`src/rtl/lenet_pkg.sv`:
```
// Shared LeNet accelerator definitions: layer-sequencer state encoding and
// default DRAM port widths.
package lenet_pkg;

  typedef enum logic [2:0] {
    ST_IDLE = 3'd0,
    ST_RUN  = 3'd1,
    ST_GAP  = 3'd2,
    ST_DONE = 3'd3,
    ST_ERR  = 3'd7
  } seq_state_t;

  localparam int DATA_WIDTH_DEF = 32;
  localparam int ADDR_WIDTH_DEF = 18;

endpackage

```
`src/rtl/dram_port_mux.sv`:
```
// Forwards the DRAM port of the engine selected by a one-hot vector; an
// all-zero select drives every output to 0.
module dram_port_mux #(
  parameter int NUM_STAGES = 4,
  parameter int DATA_WIDTH = 32,
  parameter int ADDR_WIDTH = 18
) (
  input  logic [NUM_STAGES-1:0]            sel,
  input  logic [NUM_STAGES*DATA_WIDTH-1:0] sub_data_out,
  input  logic [NUM_STAGES*ADDR_WIDTH-1:0] sub_addr_in,
  input  logic [NUM_STAGES*ADDR_WIDTH-1:0] sub_addr_out,
  input  logic [NUM_STAGES-1:0]            sub_en_wr,
  input  logic [NUM_STAGES-1:0]            sub_en_rd,
  output logic [DATA_WIDTH-1:0]            data_out,
  output logic [ADDR_WIDTH-1:0]            addr_in,
  output logic [ADDR_WIDTH-1:0]            addr_out,
  output logic                             dram_en_wr,
  output logic                             dram_en_rd
);

  logic [DATA_WIDTH-1:0] data_arr     [NUM_STAGES];
  logic [ADDR_WIDTH-1:0] addr_in_arr  [NUM_STAGES];
  logic [ADDR_WIDTH-1:0] addr_out_arr [NUM_STAGES];

  genvar gi;
  generate
    for (gi = 0; gi < NUM_STAGES; gi++) begin : g_slice
      assign data_arr[gi]     = sub_data_out[gi*DATA_WIDTH +: DATA_WIDTH];
      assign addr_in_arr[gi]  = sub_addr_in[gi*ADDR_WIDTH +: ADDR_WIDTH];
      assign addr_out_arr[gi] = sub_addr_out[gi*ADDR_WIDTH +: ADDR_WIDTH];
    end
  endgenerate

  // AND-OR selection: one-hot select avoids a wide index decode.
  always_comb begin
    data_out = '0;
    addr_in  = '0;
    addr_out = '0;
    for (int k = 0; k < NUM_STAGES; k++) begin
      if (sel[k]) begin
        data_out = data_out | data_arr[k];
        addr_in  = addr_in  | addr_in_arr[k];
        addr_out = addr_out | addr_out_arr[k];
      end
    end
  end

  assign dram_en_wr = |(sel & sub_en_wr);
  assign dram_en_rd = |(sel & sub_en_rd);

endmodule

```
`src/rtl/layer_seq.sv`:
```
// Runs attached layer engines one after another, owning the shared DRAM port.
// Optional per-stage watchdog enabled by macro LAYER_SEQ_TIMEOUT_EN.
module layer_seq
  import lenet_pkg::*;
#(
  parameter int DATA_WIDTH     = DATA_WIDTH_DEF,
  parameter int ADDR_WIDTH     = ADDR_WIDTH_DEF,
  parameter int NUM_STAGES     = 4,
  parameter int TIMEOUT_CYCLES = 65535,
  parameter int STG_W          = $clog2(NUM_STAGES + 1)
) (
  input  logic                             clk,
  input  logic                             srstn,
  input  logic                             enable,
  input  logic                             abort,
  input  logic [STG_W-1:0]                 num_stages_cfg,
  input  logic [NUM_STAGES-1:0]            sub_done,
  input  logic [NUM_STAGES*DATA_WIDTH-1:0] sub_data_out,
  input  logic [NUM_STAGES*ADDR_WIDTH-1:0] sub_addr_in,
  input  logic [NUM_STAGES*ADDR_WIDTH-1:0] sub_addr_out,
  input  logic [NUM_STAGES-1:0]            sub_en_wr,
  input  logic [NUM_STAGES-1:0]            sub_en_rd,
  output logic [NUM_STAGES-1:0]            sub_en,
  output logic [DATA_WIDTH-1:0]            data_out,
  output logic [ADDR_WIDTH-1:0]            addr_in,
  output logic [ADDR_WIDTH-1:0]            addr_out,
  output logic                             dram_en_wr,
  output logic                             dram_en_rd,
  output logic [STG_W-1:0]                 stage_idx,
  output logic                             busy,
  output logic                             done,
  output logic                             error
);

  localparam logic [STG_W-1:0] MAX_STG = STG_W'(NUM_STAGES);

  seq_state_t       state_reg;
  logic [STG_W-1:0] stage_idx_reg;
  logic [STG_W-1:0] cfg_reg;
  logic [STG_W-1:0] cfg_clamped;
  logic             stage_done;

`ifdef LAYER_SEQ_TIMEOUT_EN
  localparam int TO_W = $clog2(TIMEOUT_CYCLES + 1);
  localparam logic [TO_W-1:0] TO_LAST = TO_W'(TIMEOUT_CYCLES - 1);
  logic [TO_W-1:0] timeout_reg;
`endif

  assign cfg_clamped = (num_stages_cfg > MAX_STG) ? MAX_STG : num_stages_cfg;

  genvar gi;
  generate
    for (gi = 0; gi < NUM_STAGES; gi++) begin : g_en
      assign sub_en[gi] = (state_reg == ST_RUN) && (stage_idx_reg == STG_W'(gi));
    end
  endgenerate

  // Masking with the one-hot enable ignores every done bit but the active one.
  assign stage_done = |(sub_done & sub_en);

  always_ff @(posedge clk) begin
    if (!srstn) begin
      state_reg     <= ST_IDLE;
      stage_idx_reg <= '0;
      cfg_reg       <= '0;
`ifdef LAYER_SEQ_TIMEOUT_EN
      timeout_reg   <= '0;
`endif
    end else begin
      case (state_reg)
        ST_IDLE: begin
          if (enable) begin
            cfg_reg       <= cfg_clamped;
            stage_idx_reg <= '0;
            state_reg     <= (cfg_clamped == '0) ? ST_DONE : ST_RUN;
`ifdef LAYER_SEQ_TIMEOUT_EN
            timeout_reg   <= '0;
`endif
          end
        end
        ST_RUN: begin
          if (abort) begin
            state_reg     <= ST_IDLE;
            stage_idx_reg <= '0;
          end else if (stage_done) begin
            if (stage_idx_reg == cfg_reg - STG_W'(1)) begin
              state_reg <= ST_DONE;
            end else begin
              stage_idx_reg <= stage_idx_reg + STG_W'(1);
              state_reg     <= ST_GAP;
            end
          end
`ifdef LAYER_SEQ_TIMEOUT_EN
          else if (timeout_reg == TO_LAST) begin
            state_reg <= ST_ERR;
          end else begin
            timeout_reg <= timeout_reg + TO_W'(1);
          end
`endif
        end
        ST_GAP: begin
          if (abort) begin
            state_reg     <= ST_IDLE;
            stage_idx_reg <= '0;
          end else begin
            state_reg <= ST_RUN;
`ifdef LAYER_SEQ_TIMEOUT_EN
            timeout_reg <= '0;
`endif
          end
        end
        default: begin
          state_reg     <= ST_IDLE;
          stage_idx_reg <= '0;
        end
      endcase
    end
  end

  assign stage_idx = stage_idx_reg;
  assign busy      = (state_reg == ST_RUN) || (state_reg == ST_GAP);
  assign done      = (state_reg == ST_DONE);
`ifdef LAYER_SEQ_TIMEOUT_EN
  assign error     = (state_reg == ST_ERR);
`else
  assign error     = 1'b0;
`endif

  dram_port_mux #(
    .NUM_STAGES (NUM_STAGES),
    .DATA_WIDTH (DATA_WIDTH),
    .ADDR_WIDTH (ADDR_WIDTH)
  ) u_mux (
    .sel          (sub_en),
    .sub_data_out (sub_data_out),
    .sub_addr_in  (sub_addr_in),
    .sub_addr_out (sub_addr_out),
    .sub_en_wr    (sub_en_wr),
    .sub_en_rd    (sub_en_rd),
    .data_out     (data_out),
    .addr_in      (addr_in),
    .addr_out     (addr_out),
    .dram_en_wr   (dram_en_wr),
    .dram_en_rd   (dram_en_rd)
  );

endmodule

```
`config.mk`:
```
export PLATFORM = asap7
export DESIGN_NAME = layer_seq
export DESIGN_NICKNAME = d
export VERILOG_FILES = /design/src/rtl/lenet_pkg.sv /design/src/rtl/dram_port_mux.sv /design/src/rtl/layer_seq.sv
export SDC_FILE = /design/constraint.sdc
export NUM_CORES = 1
export LEC_CHECK = 0
export ABC_AREA = 1
export BUFFER_PORTS_ARGS = -buffer_cell BUFx4_ASAP7_75t_R
export CAP_MARGIN = 20
export CORE_ASPECT_RATIO = 0.7
export CORE_UTILIZATION = 30
export CORNER = BC
export DETAILED_ROUTE_END_ITERATION = 8
export GPL_ROUTABILITY_DRIVEN = 0
export PLACE_DENSITY = 0.87
export REMOVE_ABC_BUFFERS = 1
export SYNTH_ARGS = -nofsm -noshare
export SYNTH_HDL_FRONTEND = slang
export SYNTH_SLANG_ARGS = --single-unit
```
`constraint.sdc`:
```
# times in ps, capacitances in fF
create_clock -name clk -period 315 [get_ports clk]
set_clock_uncertainty 15 [all_clocks]
set_input_delay 15.75 -clock clk [delete_from_list [all_inputs] [get_ports clk]]
set_output_delay 15.75 -clock clk [all_outputs]
set_load 2 [all_outputs]
```
`asap7_excerpts/config.mk`:
```
# Some lines of asap7/config.mk
# The design's config.mk overrides what is set with ?=.
export DONT_USE_CELLS          = *x1p*_ASAP7* *xp*_ASAP7*
export DONT_USE_CELLS          += SDF* ICG*
export PLACE_DENSITY ?= 0.60
export MIN_ROUTING_LAYER       ?= M2
export MIN_CLK_ROUTING_LAYER   ?= M4
export MAX_ROUTING_LAYER       ?= M7
```
`asap7_excerpts/tech.lef`:
```
# Some lines of asap7/lef/asap7_tech_1x_201209.lef
LAYER M2
  TYPE ROUTING ;
  DIRECTION HORIZONTAL ;
  WIDTH 0.018 ;
  PITCH 0.045 0.036 ;
END M2
LAYER M3
  TYPE ROUTING ;
  DIRECTION VERTICAL ;
  PITCH 0.036 ;
  WIDTH 0.018 ;
END M3
LAYER M4
  TYPE ROUTING ;
  DIRECTION HORIZONTAL ;
  PITCH 0.048 ;
  WIDTH 0.024 ;
END M4
LAYER M5
  TYPE ROUTING ;
  DIRECTION VERTICAL ;
  PITCH 0.048 ;
  WIDTH 0.024 ;
END M5
LAYER M6
  TYPE ROUTING ;
  DIRECTION HORIZONTAL ;
  PITCH 0.064 ;
  WIDTH 0.032 ;
END M6
LAYER M7
  TYPE ROUTING ;
  DIRECTION VERTICAL ;
  PITCH 0.064 ;
  WIDTH 0.032 ;
  TYPE ROUTING ;
  DIRECTION VERTICAL ;
END M7
# Some lines of asap7/lef/asap7sc7p5t_28_R_1x_220121a.lef
SITE asap7sc7p5t
  CLASS CORE ;
  SIZE 0.054 BY 0.270 ;
END asap7sc7p5t
```
`asap7_excerpts/setRC.tcl`:
```
# Some lines of asap7/setRC.tcl
# kohm/um and fF/um, for estimates until the routed wires are extracted.
set_layer_rc -layer M2 -resistance 4.62311E-02 -capacitance 1.84542E-01
set_layer_rc -layer M3 -resistance 3.63251E-02 -capacitance 1.53955E-01
set_layer_rc -layer M4 -resistance 2.03083E-02 -capacitance 1.89434E-01
set_layer_rc -layer M5 -resistance 1.93005E-02 -capacitance 1.71593E-01
set_layer_rc -layer M6 -resistance 1.18619E-02 -capacitance 1.76146E-01
set_layer_rc -layer M7 -resistance 1.25311E-02 -capacitance 1.47030E-01
set_wire_rc -signal -resistance 3.23151E-02 -capacitance 1.73323E-01
set_wire_rc -clock -resistance 5.13971E-02 -capacitance 1.44549E-01
```
`asap7_excerpts/cells.lib`:
```
/* Parts of the Liberty data used for synthesis and timing (excerpt, values as in the source). It
   holds, for a selection of cell families, the type with the most instances after synthesis of the
   first run. Some cells of the worst setup path after layout of the first run are included. Delay
   tables are given for some arcs of that path. All files have the units and conditions of the
   first. Everything else is left out. */
/* asap7/lib/NLDM/asap7sc7p5t_AO_RVT_FF_nldm_211120.lib.gz */
library (asap7sc7p5t_AO_RVT_FF_nldm_211120) {
  delay_model : table_lookup;
  capacitive_load_unit (1,ff);
  leakage_power_unit : "1pW";
  time_unit : "1ps";
  voltage_unit : "1V";
  nom_temperature : 0;
  nom_voltage : 0.77;
  operating_conditions (PVT_0P77V_0C) {
    process : 1;
    temperature : 0;
    voltage : 0.77;
  }
  cell (AO221x1_ASAP7_75t_R) {
    area : 0.1458;
    leakage_power () {
      value : 77.6341;
    }
    pin (Y) {
      direction : output;
      function : "(A1 * A2) + (B1 * B2) + (C)";
      max_capacitance : 46.08;
    }
    pin (A1) {
      direction : input;
      capacitance : 0.524398;
      rise_capacitance : 0.51688;
      fall_capacitance : 0.524398;
    }
    pin (A2) {
      direction : input;
      capacitance : 0.490212;
      rise_capacitance : 0.487368;
      fall_capacitance : 0.490212;
    }
    pin (B1) {
      direction : input;
      capacitance : 0.570435;
      rise_capacitance : 0.570421;
      fall_capacitance : 0.570435;
    }
    pin (B2) {
      direction : input;
      capacitance : 0.537586;
      rise_capacitance : 0.537586;
      fall_capacitance : 0.532511;
    }
    pin (C) {
      direction : input;
      capacitance : 0.534412;
      rise_capacitance : 0.526688;
      fall_capacitance : 0.534412;
    }
  }
}
/* asap7/lib/NLDM/asap7sc7p5t_INVBUF_RVT_FF_nldm_220122.lib.gz */
library (asap7sc7p5t_INVBUF_RVT_FF_nldm_211120) {
  lu_table_template (delay_template_7x7_x1) {
    variable_1 : input_net_transition;
    variable_2 : total_output_net_capacitance;
  }
  cell (BUFx2_ASAP7_75t_R) {
    area : 0.0729;
    leakage_power () {
      value : 86.9786;
    }
    pin (Y) {
      direction : output;
      function : "A";
      max_capacitance : 92.16;
    }
    pin (A) {
      direction : input;
      capacitance : 0.577042;
      rise_capacitance : 0.577042;
      fall_capacitance : 0.576706;
    }
  }
  cell (BUFx4_ASAP7_75t_R) {
    area : 0.10206;
    pin (Y) {
      direction : output;
      function : "A";
      max_capacitance : 184.32;
      timing () {
        related_pin : "A";
        timing_sense : positive_unate;
        timing_type : combinational;
        cell_fall (delay_template_7x7_x1) {
          index_1 ("5, 10, 20, 40, 80, 160, 320");
          index_2 ("2.88, 5.76, 11.52, 23.04, 46.08, 92.16, 184.32");
          values ( \
            "18.9473, 21.5124, 25.7711, 33.1743, 46.9534, 73.9535, 127.789", \
            "20.4529, 23.065, 27.3391, 34.754, 48.5328, 75.5265, 129.343", \
            "23.9217, 26.5185, 30.7907, 38.1769, 51.9492, 78.9506, 132.736", \
            "30.1347, 32.7855, 37.0947, 44.4477, 58.1987, 85.1778, 138.958", \
            "38.9961, 41.8456, 46.309, 53.9355, 67.826, 94.7909, 148.461", \
            "51.3636, 54.4924, 59.4302, 67.4496, 81.4959, 108.576, 162.229", \
            "68.7158, 72.2414, 77.7109, 86.2596, 100.606, 127.462, 180.908" \
          );
        }
      }
    }
    pin (A) {
      direction : input;
      capacitance : 0.581966;
      rise_capacitance : 0.581966;
      fall_capacitance : 0.581489;
    }
  }
}
/* asap7/lib/NLDM/asap7sc7p5t_SIMPLE_RVT_FF_nldm_211120.lib.gz */
library (asap7sc7p5t_SIMPLE_RVT_FF_nldm_250407) {
  lu_table_template (delay_template_7x7) {
    variable_1 : input_net_transition;
    variable_2 : total_output_net_capacitance;
  }
  cell (NAND2x1_ASAP7_75t_R) {
    area : 0.08748;
    pin (Y) {
      direction : output;
      function : "(!A) + (!B)";
      max_capacitance : 46.08;
      timing () {
        related_pin : "B";
        timing_sense : negative_unate;
        timing_type : combinational;
        cell_rise (delay_template_7x7) {
          index_1 ("5, 10, 20, 40, 80, 160, 320");
          index_2 ("0.72, 1.44, 2.88, 5.76, 11.52, 23.04, 46.08");
          values ( \
            "6.22961, 8.31209, 12.2772, 19.9626, 35.14, 65.3641, 125.764", \
            "7.80387, 9.91639, 13.8902, 21.6295, 36.8554, 67.1283, 127.512", \
            "10.0462, 12.84, 17.2648, 25.0184, 40.2995, 70.6058, 131.058", \
            "13.3297, 16.99, 22.7989, 31.8865, 47.2529, 77.6117, 138.115", \
            "18.2496, 23.0692, 30.6842, 42.7136, 61.0688, 91.7357, 152.261", \
            "25.8527, 32.0535, 42.1948, 58.0262, 82.2779, 119.461, 180.477", \
            "38.1517, 46.3585, 59.5284, 80.5217, 112.785, 161.697, 236.168" \
          );
        }
      }
    }
    pin (A) {
      direction : input;
      capacitance : 1.07898;
      rise_capacitance : 1.07898;
      fall_capacitance : 1.04531;
    }
    pin (B) {
      direction : input;
      capacitance : 1.08055;
      rise_capacitance : 1.07894;
      fall_capacitance : 1.08055;
    }
  }
  cell (NOR2x1_ASAP7_75t_R) {
    area : 0.08748;
    cell_leakage_power : 45.8729;
    leakage_power () {
      value : 45.8729;
    }
    pin (Y) {
      direction : output;
      function : "(!A * !B)";
      max_capacitance : 46.08;
    }
    pin (A) {
      direction : input;
      capacitance : 1.08944;
      rise_capacitance : 1.05275;
      fall_capacitance : 1.08944;
    }
    pin (B) {
      direction : input;
      capacitance : 1.10419;
      rise_capacitance : 1.10419;
      fall_capacitance : 1.10223;
    }
  }
}
/* asap7/lib/NLDM/asap7sc7p5t_SEQ_RVT_FF_nldm_220123.lib */
library (asap7sc7p5t_SEQ_RVT_FF_nldm_220123) {
  lu_table_template (delay_template_7x7) {
    variable_1 : input_net_transition;
    variable_2 : total_output_net_capacitance;
  }
  cell (DFFHQNx1_ASAP7_75t_R) {
    area : 0.2916;
    pin (QN) {
      direction : output;
      function : "IQN";
      max_capacitance : 46.08;
      timing () {
        related_pin : "CLK";
        timing_sense : non_unate;
        timing_type : rising_edge;
        cell_rise (delay_template_7x7) {
          index_1 ("5, 10, 20, 40, 80, 160, 320");
          index_2 ("0.72, 1.44, 2.88, 5.76, 11.52, 23.04, 46.08");
          values ( \
            "33.7549, 37.0862, 42.5329, 51.6495, 67.6078, 98.0141, 158.312", \
            "35.3278, 38.6193, 44.0722, 53.2093, 69.1807, 99.5755, 159.863", \
            "37.8917, 41.225, 46.6707, 55.7888, 71.7458, 102.15, 162.447", \
            "41.5975, 44.9369, 50.3807, 59.4977, 75.4545, 105.863, 166.15", \
            "46.4214, 49.7606, 55.2055, 64.3239, 80.2705, 110.691, 170.977", \
            "52.6827, 56.0193, 61.4665, 70.5944, 86.5556, 116.977, 177.287", \
            "60.1412, 63.481, 68.9239, 78.0464, 94.0076, 124.42, 184.711" \
          );
        }
      }
    }
    pin (CLK) {
      direction : input;
      capacitance : 0.52201;
      rise_capacitance : 0.517449;
      fall_capacitance : 0.52201;
    }
    pin (D) {
      direction : input;
      capacitance : 0.62135;
      rise_capacitance : 0.62135;
      fall_capacitance : 0.619256;
    }
    ff (IQN,IQNN) {
      clocked_on : "CLK";
      next_state : "!D";
    }
  }
}
```
### Yosys cells after proc, flatten, opt, wreduce, memory -nomap -nowiden

Index checks and enable logic that the tools add are counted.

| word-level totals | value |
|---|---|
| register bits after elaboration | 9 |
| output and inout port bits | 80 |
| logic and storage cells | 69 |

| operators by class | value |
|---|---|
| reduce and logical (&&, ||, !) cells | 14 |
| $add $sub $neg | 2 |
| magnitude comparators | 1 |
| multiplexer cells | 26 |
| eq/ne operators | 11 |
| bitwise operators | 12 |

Operator list:

| kind | number |
|---|---|
| $mux W18 | 8 |
| $mux W32 | 4 |
| $or A18 B18 Y18 | 6 |
| $or A32 B32 Y32 | 3 |
| $mux W3 | 9 |
| $pmux W3 S3 | 2 |
| $and A4 B4 Y4 | 3 |
| $eq A3 B2 Y1 const B | 4 |
| $reduce_or A4 Y1 | 3 |
| $logic_not A3 Y1 | 3 |
| $eq A3 B1 Y1 const B | 2 |
| $ne A3 B3 Y1 const B | 2 |
| $logic_and A1 B1 Y1 | 4 |
| $ne A2 B2 Y1 const B | 2 |
| $reduce_and A2 Y1 | 2 |
| $reduce_and A4 Y1 | 1 |
| $add A3 B1 Y3 const B | 1 |
| $eq A3 B3 Y1 | 1 |
| $gt A3 B3 Y1 const B | 1 |
| $sub A3 B1 Y3 const B | 1 |
| $mux W1 | 2 |
| $mux W2 | 1 |
| $logic_or A1 B1 Y1 | 1 |

### Longest topological paths before layout

Gate-level depths: netlist of the first run.

| logic depth | value |
|---|---|
| word-level depth | 9 |
| depth in mapped cells | 10 |
| mapped depth without buffers | 9 |

### Modules after synthesis

A second synthesis of the first run with hierarchy kept.

| second synthesis, totals | value |
|---|---|
| cell total of the unflattened synthesis | 337 |
| area, all modules | 46.889 um^2 |

By module, submodules not included:

| module | cells an instance | area an instance (um^2) | times used |
|---|---|---|---|
| dram_port_mux | 242 | 35.284 | 1 |
| layer_seq | 95 | 11.606 | 1 |

### Worst setup path before layout of the first run

OpenSTA, ideal clock, no wires.

| timing path | value |
|---|---|
| path type | reg2reg |
| start | register stage_idx_reg[2] (netlist: stage_idx[2]) |
| end | register state_reg[0] |
| buffers on the path | 0 |
| arrival | 175.9 ps |
| setup slack | 109.1 ps |
| clock period less this slack | 205.9 ps |
| stages on the path, launching flop included | 8 |
| setup time | 15.0 ps |
| path through | DFFHQNx1 NAND3x2 NOR2x2 AO21x2 INVx2 AOI21x1 NAND2x1 OA21x2 |

| between the ends | value |
|---|---|
| longest elaborated chain between the ends | 6 |
| elaborated cells on any way between the ends | 17 |
| classes of those cells | eq/ne: 5; mux: 4; bitwise: 1; reduce/logical: 7 |

RTL lines:

| element | line | text |
|---|---|---|
| start, declared | layer_seq.sv:38 | `logic [STG_W-1:0] stage_idx_reg;` |
| start signal, assigned | layer_seq.sv:89 | `stage_idx_reg <= stage_idx_reg + STG_W'(1);` |
| $eq A3 B1 Y1, or another cell as far along | layer_seq.sv:54 | `assign sub_en[gi] = (state_reg == ST_RUN) && (stage_idx_reg == STG_W'(gi));` |
| $logic_and A1 B1 Y1 | layer_seq.sv:54 |  |
| $and A4 B4 Y4 | layer_seq.sv:59 | `assign stage_done = \|(sub_done & sub_en);` |
| $reduce_or A4 Y1 | layer_seq.sv:59 |  |
| $ne A3 B3 Y1 (no line) | -- |  |
| $reduce_and A2 Y1 (no line) | -- |  |
| end signal, assigned | layer_seq.sv:75 | `state_reg <= (cfg_clamped == '0) ? ST_DONE : ST_RUN;` |
| end, declared | layer_seq.sv:37 | `seq_state_t state_reg;` |

Parallel ways exist; a longest one is shown, timed or not. The select of a mux whose other input is x is not followed.
A chain may end at the register's enable or synchronous reset.

### Worst setup path after layout of the first run

| timing path | value |
|---|---|
| start | register stage_idx_reg[0] (netlist: stage_idx[0]) |
| end | output port addr_in[17] |

| between the ends | value |
|---|---|
| longest elaborated chain between the ends | 9 |
| elaborated cells on any way between the ends | 15 |
| classes of those cells | eq/ne: 3; mux: 4; bitwise: 3; reduce/logical: 5 |

RTL lines:

| element | line | text |
|---|---|---|
| $logic_not A3 Y1 | layer_seq.sv:54 |  |
| $logic_and A1 B1 Y1 | layer_seq.sv:54 |  |
| $mux W18 | dram_port_mux.sv:40 | `if (sel[k]) begin` |
| $or A18 B18 Y18 | dram_port_mux.sv:42 | `addr_in = addr_in \| addr_in_arr[k];` |
| $mux W18 | dram_port_mux.sv:40 |  |
| $or A18 B18 Y18 | dram_port_mux.sv:42 |  |
| $mux W18 | dram_port_mux.sv:40 |  |
| $or A18 B18 Y18 | dram_port_mux.sv:42 |  |
| $mux W18 * | dram_port_mux.sv:40 |  |
| end, declared | layer_seq.sv:25 | `output logic [ADDR_WIDTH-1:0] addr_in,` |

Every way passes the cells marked *; elsewhere a longest branch is shown, timed or not.

### The excerpt's cells in the synthesized netlist of the first run

Instances and area:

| library cell | number | area of all instances (um^2) |
|---|---|---|
| AO221x1 | 70 | 10.206 |
| BUFx2 | 24 | 1.750 |
| NOR2x1 | 15 | 1.312 |
| NAND2x1 | 10 | 0.875 |
| DFFHQNx1 | 8 | 2.333 |
| types not in the excerpt (23) | 140 | 16.373 |
| all cells | 267 | 32.849 |

### Cell delays on the worst setup path of the routed design of the first run

Loads are pin plus wire capacitance. Wire resistance can move a delay away from a plain table lookup.

| launch | value |
|---|---|
| path type | reg2out |
| clock arrival at the launching flip-flop | 34.5 ps |

Arcs:

| library cell | arc | transitions | wire delay to the input (ps) | input transition (ps) | fanout | output load (fF) | arc delay (ps) |
|---|---|---|---|---|---|---|---|
| DFFHQNx1 | CLK -> QN | rise -> rise | 0.0 | 9.9 | 6 | 8.38 | 60.3 |
| INVx4 | A -> Y | rise -> fall | 0.2 | 58.7 | 5 | 5.73 | 13.7 |
| NAND2x1 | B -> Y | fall -> rise | 1.1 | 19.8 | 2 | 3.88 | 19.7 |
| NOR2x2 | A -> Y | rise -> fall | 0.4 | 35.7 | 16 | 11.30 | 27.4 |
| BUFx6f | A -> Y | fall -> fall | 2.3 | 39.3 | 44 | 28.42 | 25.4 |
| AO22x1 | B1 -> Y | fall -> fall | 18.2 | 62.6 | 1 | 0.77 | 31.9 |
| AO221x1 | C -> Y | fall -> fall | 0.1 | 9.6 | 1 | 0.69 | 21.9 |
| BUFx4 | A -> Y | fall -> fall | 0.1 | 9.6 | 1 | 2.33 | 19.8 |

| end of the path | value |
|---|---|
| arrival | 277.1 ps |
| data required time | 284.2 ps |
| setup slack | 7.1 ps |

==> flow_summary.yaml, run 1 <==
final_layout:
  layout_commonest_cell: "BUFx4"
  most-common-layout-cells: "BUFx4 (372), AO22x1 (70), AO221x1 (70)"
  multi_input_area_um2: 26.8
  utilization: 0.662
  seq_area_um2: 2.36
  diodes: 0
  final_net_count: 912
  area_growth_pct: 117
  fill_cells: 552
  drive_above_1_share: 0.658
clock_network:
  cts_tree: "done"
  cts_num_sinks: 8
  cts.path.max_buffers: 2
  cts.clk_slew.worst_paths_ps: 10
  root_buffer: "BUFx4"
  cts_setup_buffers: 0
  numCtsBuffers: 3
  clk_latency_ps: 35
  htree_levels: 1
hold_path:
  hold_class: "input pin to flip-flop"
routing:
  wl_per_cell_um: 2.91
  antenna_left: 0
  viasPerCell: 7.60
  drtIter0Drc: 236
  routed-wl-m4_um: 392
  drc_errors: 0
  dr.pass1.iters: 4
  wl_m2_um: 533
  routed_wl_um: 1990
  routed-wl-m3_um: 758
  dr_total_vias: 5191
worst_setup_path:
  path_delay_family: "flip-flops"
  required_ps: 284
  arrival_ps: 277
  critPathBufInv: 3
  max_stage_delay_ps: 60
  worst-setup-path-type: "flip-flop to output pin"
  cp_max_fo: 44
  cp_slowest_cell: "DFFHQNx1"
  crit_path_start_kind: "flip-flop"
  path_cells: "INVx4 > NAND2x1 > NOR2x2 > BUFx6f > AO22x1 > AO221x1 > BUFx4"
  critPathCaptureType: "output pin"
timing:
  fin_crit_sh: 0.977
  period_needed_ps: 308
  slew_headroom: 0.731
  timing_hold_violations_final: 0
  setup_viol: 0
  worstMarginPinSlew_ps: 86.0
  rsz0062_at_grt: "false"
  finalMaxSlewViolations: 0
  fmaxAchievable_mhz: 3250
  tns_ps: 0
logic_synthesis:
  post-synth-top-area-cell: "AO221x1"
  synth_area_um2: 32.8
  yosysSeqAreaShare: 0.0710
  synth_area_leaders: "AO221x1 (31%), AO22x1 (28%), DFFHQNx1 (7.1%)"
  ys_warn_count: 1
  ys_types: 28
  ys_ff_latch: 8
  syn_avg_cell_area_um2: 0.123
  syn_inst: 267
  synth_top_area_frac: 0.311
die:
  dieHeight_um: 10.8
  dieArea_um2: 156
  die_w_um: 14.5
  rows: 32
  initial_utilization: 0.305
  num_io_pins: 371
  coreArea_um2: 108
placed_design:
  dpl.hpwl_um: 1740
  port_buffers: 369
global_route:
  grt_overflow: 0
  grt_max_degree: 55
  grt_pass1_wl_um: 2790
  grt_pass1_vias: 5070
  track_usage: 0.145
power_and_ir_drop:
  p_leak_nw: 47.0
  vdd_ir_drop_max_mv: 1.65
  cellPowerDensity_mw_per_mm2: 5270
status:
  status: "completed"
job:
  maxCapViolCount: 0
metrics by stage:
step | std cells | total power [W] | instance area (um^2) | setup WS [ps] | hold slack, ps
after floorplan | 234 | 0.000144 | 30.1 | 22.1 | 0.758
after global placement | 677 | 0.000338 | 70.8 | 54.8 | 21.9
after detailed placement | 677 | 0.000340 | 70.8 | 51.5 | 22.1
after CTS | 683 | 0.000377 | 71.3 | 14.1 | 4.86
after global routing | 683 | 0.000387 | 71.3 | 0.511 | 6.10
final | 683 | 0.000376 | 71.3 | 7.14 | 6.53
worst reg2reg max path: cells and delay by family, from the launching register on:
kind / cells / stage delay, ps
compound gates: 3 / 67
buf+inv: 2 / 21
flops: 1 / 60
simple gates: 3 / 61
metal layers:
layer | up-vias | GRT usage | share of wire
M1 | 1836 | - | -
M2 | 2458 | 0.253 | 0.27
M3 | 665 | 0.258 | 0.38
M4 | 232 | 0.107 | 0.20
M5 | 0 | 0.108 | 0.15
M6 | 0 | 0 | 0
M7 | - | 0 | 0
final cells by class:
| class | instances | area share |
|---|---|---|
| clock buffers | 3 | 0.00429 |
| repair buffers | 382 | 0.547 |
| tie cells | 1 | 0.000613 |
| well taps | 64 | 0.0262 |
| inverters | 19 | 0.0139 |
| multi-input cells | 206 | 0.375 |
| flip-flops and latches | 8 | 0.0331 |
where the power goes:
| part | switching (W) | leakage, nW | internal (W) |
|---|---|---|---|
| Sequential | 0.00000449 | 1.39 | 0.0000418 |
| Combinational | 0.0000930 | 45.4 | 0.000201 |
| Clock | 0.0000135 | 0.228 | 0.0000227 |
Yosys cell counts, drive strengths merged:
cell type,count
TIELO,1
NOR2,18
AO21,4
NOR3,4
AND3,5
NAND2,11
XOR2,3
AND2,1
AO32,1
NAND3,4
DFFHQN,8
AOI21,7
BUF,33
AO221,70
OA211,1
OAI21,4
OA21,3
AO22,70
INV,19
repair_timing:
| action | 4_1_cts | 5_1_grt |
|---|---|---|
| endpoints found under the setup margin | 0 | 16 |
| hold endpoints to repair | 7 | 0 |
| gates resized for setup | 0 | 2 |
| hold buffers | 3 | 0 |
worst paths after layout:
| path | from | to | slack [ps] | cells after the start |
|---|---|---|---|---|
| max | stage_idx[0] | addr_in[17] | 7 | 7 |
| min | num_stages_cfg[1] | cfg_reg[1] | 7 | 4 |
| min reg2reg | cfg_reg[2] | cfg_reg[2] | 40 | 2 |
| max reg2reg | stage_idx[0] | state_reg[0] | 85 | 8 |
cells by family after synthesis:
logic type	count (synthesis)	share of synthesized area
buffers and inverters	52	0.113
AO/OA/AOI/OAI	160	0.657
AND/OR/NAND/NOR	43	0.143
XOR/XNOR	3	0.0146
other	1	0.00133
flip-flops	8	0.0710
Note: power is estimated with default switching activity, not from simulation.
==> inputs of run 2 (changes only) <==
--- a/config.mk
+++ b/config.mk
@@ -8,12 +8,13 @@
 export ABC_AREA = 1
 export BUFFER_PORTS_ARGS = -buffer_cell BUFx4_ASAP7_75t_R
 export CAP_MARGIN = 20
-export CORE_ASPECT_RATIO = 0.7
-export CORE_UTILIZATION = 30
+export CORE_AREA = 0.5 0.5 12.4 12.6
 export CORNER = BC
 export DETAILED_ROUTE_END_ITERATION = 8
+export DIE_AREA = 0 0 12.9 13.1
 export GPL_ROUTABILITY_DRIVEN = 0
-export PLACE_DENSITY = 0.87
+export GPL_TIMING_DRIVEN = 0
+export PLACE_DENSITY = 0.73
 export REMOVE_ABC_BUFFERS = 1
 export SYNTH_ARGS = -nofsm -noshare
 export SYNTH_HDL_FRONTEND = slang
==> run 2 against run 1 <==
Cell count is 3.1% higher; worst hold slack worse by 2.6 ps; utilization shrank 15 points; clock power decreased by 2%; non-clock buffer count fell by 7; clock-buffer cell count unchanged; critical endpoint is now data_out[2]; register-to-register slack worse by 63 ps; die area rose by 8.3%; design area grew 1.1%; via count fell by 0.15%; combinational power rose by 2%; routed wire length down 3.5%.
==> flow_summary.yaml, run 2 (synthesis results as in run 1) <==
clock_network:
  cts.clk_slew.worst_paths_ps: 10
  cts_num_sinks: 8
  clk_latency_ps: 34
  cts_tree: "done"
  root_buffer: "BUFx4"
  numCtsBuffers: 3
  htree_levels: 1
  cts.path.max_buffers: 2
timing:
  setup_viol: 0
  period_needed_ps: 312
  fin_crit_sh: 0.990
  fmaxAchievable_mhz: 3210
  setup_ws_ps: 3.03
  rsz0062_at_grt: "false"
  slew_headroom: 0.624
  finalMaxSlewViolations: 0
  worstMarginPinSlew_ps: 120
  timing_hold_violations_final: 0
die:
  coreArea_um2: 140
  dieHeight_um: 13.1
  num_io_pins: 371
  die_w_um: 12.9
  dieArea_um2: 169
  rows: 44
  initial_utilization: 0.234
worst_setup_path:
  path_delay_family: "simple AND/OR/NAND/NOR gates"
  arrival_ps: 281
  cp_slowest_cell: "DFFHQNx2"
  worst-setup-path-type: "flip-flop to output pin"
  cp.depth: 6
  required_ps: 284
  critPathBufInv: 1
  critPathCaptureType: "output pin"
  crit_path_start_kind: "flip-flop"
  cp_max_fo: 36
  path_cells: "NOR2x1 > NAND2x1 > NOR2x2 > AO22x1 > AO221x1 > BUFx4"
  reg2regPathDepth: 9
  max_stage_delay_ps: 56
final_layout:
  drive_above_1_share: 0.656
  diodes: 0
  fill_cells: 714
  multi_input_area_um2: 27.4
  area_growth_pct: 120
  design_area_um2: 72.1
  layout_commonest_cell: "BUFx4"
  final_net_count: 909
  most-common-layout-cells: "BUFx4 (372), AO22x1 (70), AO221x1 (70)"
  seq_area_um2: 2.36
global_route:
  grt_pass1_wl_um: 2660
  grt_max_degree: 37
  busiest_layer: "M2"
  grtUsagem3: 0.242
  track_usage: 0.127
  grt_overflow: 0
  gr-usage-m4: 0.0793
  use_m2: 0.248
  grt_pass1_vias: 4942
routing:
  viasPerCell: 7.36
  drtIter0Drc: 221
  routed_wl_um: 1920
  drc_errors: 0
  dr_total_vias: 5183
  wl_per_cell_um: 2.72
  antenna_left: 0
  dr.pass1.iters: 4
placed_design:
  dp_slack_ps: 11.8
  port_buffers: 369
  place_area_um2: 70.9
  dpl.hpwl_um: 1480
power_and_ir_drop:
  cellPowerDensity_mw_per_mm2: 5290
  switching_share: 0.294
  power_frac_comb: 0.786
  clkPwrFrac: 0.092
  power.internal_w: 0.000270
  p_leak_nw: 46.5
  power.share.sequential: 0.121
  vdd_ir_drop_max_mv: 1.23
  switchingPower_w: 0.000112
hold_path:
  worstHoldPathCells: 4
  hold_class: "input pin to flip-flop"
status:
  status: "completed"
job:
  maxCapViolCount: 0
[run 2: cell types whose count changed in the layout (fill, tap and decap cells not counted), sizes merged]
cell	previous run	this run
BUF	385	378
NOR2	18	22
[run 2: power groups by stage]
stage	logic, W	clock network (W)	registers [W]
after floorplan	0.0000974	0	0.0000466
after global placement	0.000292	0	0.0000470
after detailed placement	0.000296	0	0.0000471
after CTS	0.000300	0.0000351	0.0000462
after global routing	0.000310	0.0000359	0.0000465
final	0.000300	0.0000353	0.0000462
[run 2: through the flow]
stage               setup TNS (ps)   util  std cells  hold slack, ps  power [W]
floorplan                        0      -        234           0.758   0.000144
detailed placement               0  0.505        693            22.4   0.000343
CTS                              0  0.512        702            3.60   0.000381
global placement             -1674  0.501        691            21.7   0.000339
global route                     0  0.513        704            5.00   0.000392
finish                           0  0.513        704            3.90   0.000382
[run 2: routing by layer]
layer  vias to the layer above  wire length, um
M1                        1834                -
M2                        2488              583
M3                         626              801
M4                         233              333
M5                           2              197
M6                           0                0
M7                           -                0
[run 2: worst reg2reg max path: cells and delay by family (launching register included)]
kind | cells | stage delay (ps)
AOI/OAI and AO/OA | 3 | 86
and+or+nand+nor | 3 | 77
DFF | 1 | 62
buffers and inverters | 3 | 46
[run 2: repair_timing]
action,4_1_cts,5_1_grt
setup buffers,0,1
pin swaps,3,2
resized for setup,4,2
cloned,3,1
hold buffers,3,0
hold endpoints to repair,6,0
endpoints found under the setup margin,63,51
[run 2: worst paths after layout]
| kind | from | to | slack [ps] |
|---|---|---|---|
| worst min register to register | cfg_reg[2] | cfg_reg[2] | 41 |
| worst max-delay path | stage_idx[0] | data_out[2] | 3 |
| worst min-delay path | num_stages_cfg[1] | cfg_reg[1] | 4 |
| worst max register to register | state_reg[0] | state_reg[0] | 22 |
[run 2: layout make-up]
cell class              instances  share of cell area
repair buffers                375               0.534
multi-input cells             210               0.379
well taps                      88              0.0356
flip-flops and latches          8              0.0327
inverters                      19              0.0137
clock buffers                   3             0.00424
tie cells                       1            0.000606
==> inputs of run 3 (changes only) <==
--- a/config.mk
+++ b/config.mk
@@ -16,6 +16,7 @@
 export GPL_TIMING_DRIVEN = 0
 export PLACE_DENSITY = 0.73
 export REMOVE_ABC_BUFFERS = 1
+export SETUP_SLACK_MARGIN = 5.0
 export SYNTH_ARGS = -nofsm -noshare
 export SYNTH_HDL_FRONTEND = slang
 export SYNTH_SLANG_ARGS = --single-unit
==> run 3 against run 2 <==
Utilization about the same; sequential cell count unchanged; global-route usage stayed put; critical endpoint is now addr_out[1]; maximum frequency rose by 2.5%; cell count unchanged; clock-buffer cell count did not move; critical path depth is the same; sequential share of layout area about the same; routed wire length is 0.47% lower; die area did not move; via count about the same.
==> flow_summary.yaml, run 3 (synthesis results as in run 1) <==
final_layout:
  finalNonFillerCells: 704
  final_net_count: 909
  utilization: 0.514
  layout_commonest_cell: "BUFx4"
  design_area_um2: 72.2
  area_growth_pct: 120
  diodes: 0
  fill_cells: 713
  drive_above_1_share: 0.657
  most-common-layout-cells: "BUFx4 (372), AO22x1 (70), AO221x1 (70)"
routing:
  drtIter0Drc: 223
  drc_errors: 0
  viasPerCell: 7.36
  routed_wl_um: 1910
  wl_per_cell_um: 2.71
  dr.pass1.iters: 4
  dr_total_vias: 5184
  antenna_left: 0
placed_design:
  place_area_um2: 70.9
  dpl.hpwl_um: 1480
  port_buffers: 369
  place.detailed.instances: 693
global_route:
  grt_pass1_vias: 4936
  grt_overflow: 0
  track_usage: 0.127
  grt_max_degree: 37
  grt_pass1_wl_um: 2660
timing:
  fin_crit_sh: 0.966
  slew_headroom: 0.653
  finalMaxSlewViolations: 0
  setup_viol: 0
  worstMarginPinSlew_ps: 111
  whs_ps: 3.76
  timing_hold_violations_final: 0
  fmaxAchievable_mhz: 3290
  rsz0062_at_grt: "true"
  period_needed_ps: 304
worst_setup_path:
  reg2regPathDepth: 9
  cp_max_fo: 18
  crit_path_start_kind: "flip-flop"
  arrival_ps: 274
  worst-setup-path-type: "flip-flop to output pin"
  critPathCaptureType: "output pin"
  reg2reg_from: "state_reg[0]"
  reg2reg_to: "state_reg[0]"
  required_ps: 284
  r2r_slack_ps: 20
hold_path:
  holdPathEnd: "cfg_reg[1]"
  hold_class: "input pin to flip-flop"
  worstHoldPathCells: 4
  min_from: "num_stages_cfg[1]"
die:
  dieHeight_um: 13.1
  dieArea_um2: 169
  num_io_pins: 371
  initial_utilization: 0.234
  die_w_um: 12.9
  rows: 44
  coreArea_um2: 140
clock_network:
  root_buffer: "BUFx4"
  clk_latency_ps: 34
  cts.path.max_buffers: 2
  htree_levels: 1
  cts.clk_slew.worst_paths_ps: 9
  cts_num_sinks: 8
  numCtsBuffers: 3
  cts_tree: "done"
power_and_ir_drop:
  vdd_ir_drop_max_mv: 1.25
  p_leak_nw: 46.6
  finalPower_w: 0.000383
  cellPowerDensity_mw_per_mm2: 5300
status:
  status: "completed"
job:
  maxCapViolCount: 0
run 3: timing repair:
action | 4_1_cts | 5_1_grt
hold buffers | 3 | 0
hold endpoints to repair | 6 | 0
endpoints found under the setup margin | 70 | 35
resized for setup | 4 | 3
setup buffers | 1 | 0
cloned | 3 | 1
pin swaps | 3 | 1
run 3: through the flow:
step	worst slack, ps	setup TNS, ps
2_1_floorplan	22.1	0
3_3_place_gp	-43.7	-1674
3_5_place_dp	11.8	0
4_1_cts	9.34	0
5_1_grt	2.00	0
6_report	10.7	0
run 3: power breakdown:
group | switching, W | leakage [nW] | internal [W]
Combinational | 0.0000952 | 45.0 | 0.000206
Sequential | 0.00000470 | 1.40 | 0.0000416
Clock | 0.0000127 | 0.228 | 0.0000226
run 3: final cells by class:
cell class                      count  area [um^2]  area share
Multi-Input combinational cell    210         27.4       0.380
Clock buffer                        3        0.306     0.00424
Sequential cell                     8         2.36      0.0327
Timing Repair Buffer              375         38.5       0.534
Tie cell                            1       0.0437    0.000606
Inverter                           19        0.991      0.0137
Tap cell                           88         2.57      0.0355
run 3: critical path, stage by stage, from the launching register on:
cell      delay [ps]
DFFHQNx2          56
NOR2x1            16
NAND2x1           33
NOR2x1            54
AO22x1            31
AO221x1           24
BUFx4             21
run 3: layer usage:
| layer | GRT usage | wire length (um) |
|---|---|---|
| M5 | 0.0534 | 192 |
| M6 | 0 | 0 |
| M7 | 0 | 0 |
| M2 | 0.250 | 565 |
| M4 | 0.0778 | 344 |
| M3 | 0.242 | 805 |
run 3: worst max-delay path by stage:
stage,slack (ps),depth (start not counted),endpoint,start
floorplan,22,4,addr_in[10],state_reg[1]
global placement,-44,5,data_out[25],state_reg[1]
detailed placement,12,7,state_reg[0],state_reg[1]
CTS,9,5,data_out[2],stage_idx[0]
global route,2,6,addr_in[17],state_reg[0]
finish,11,6,addr_out[1],stage_idx[0]
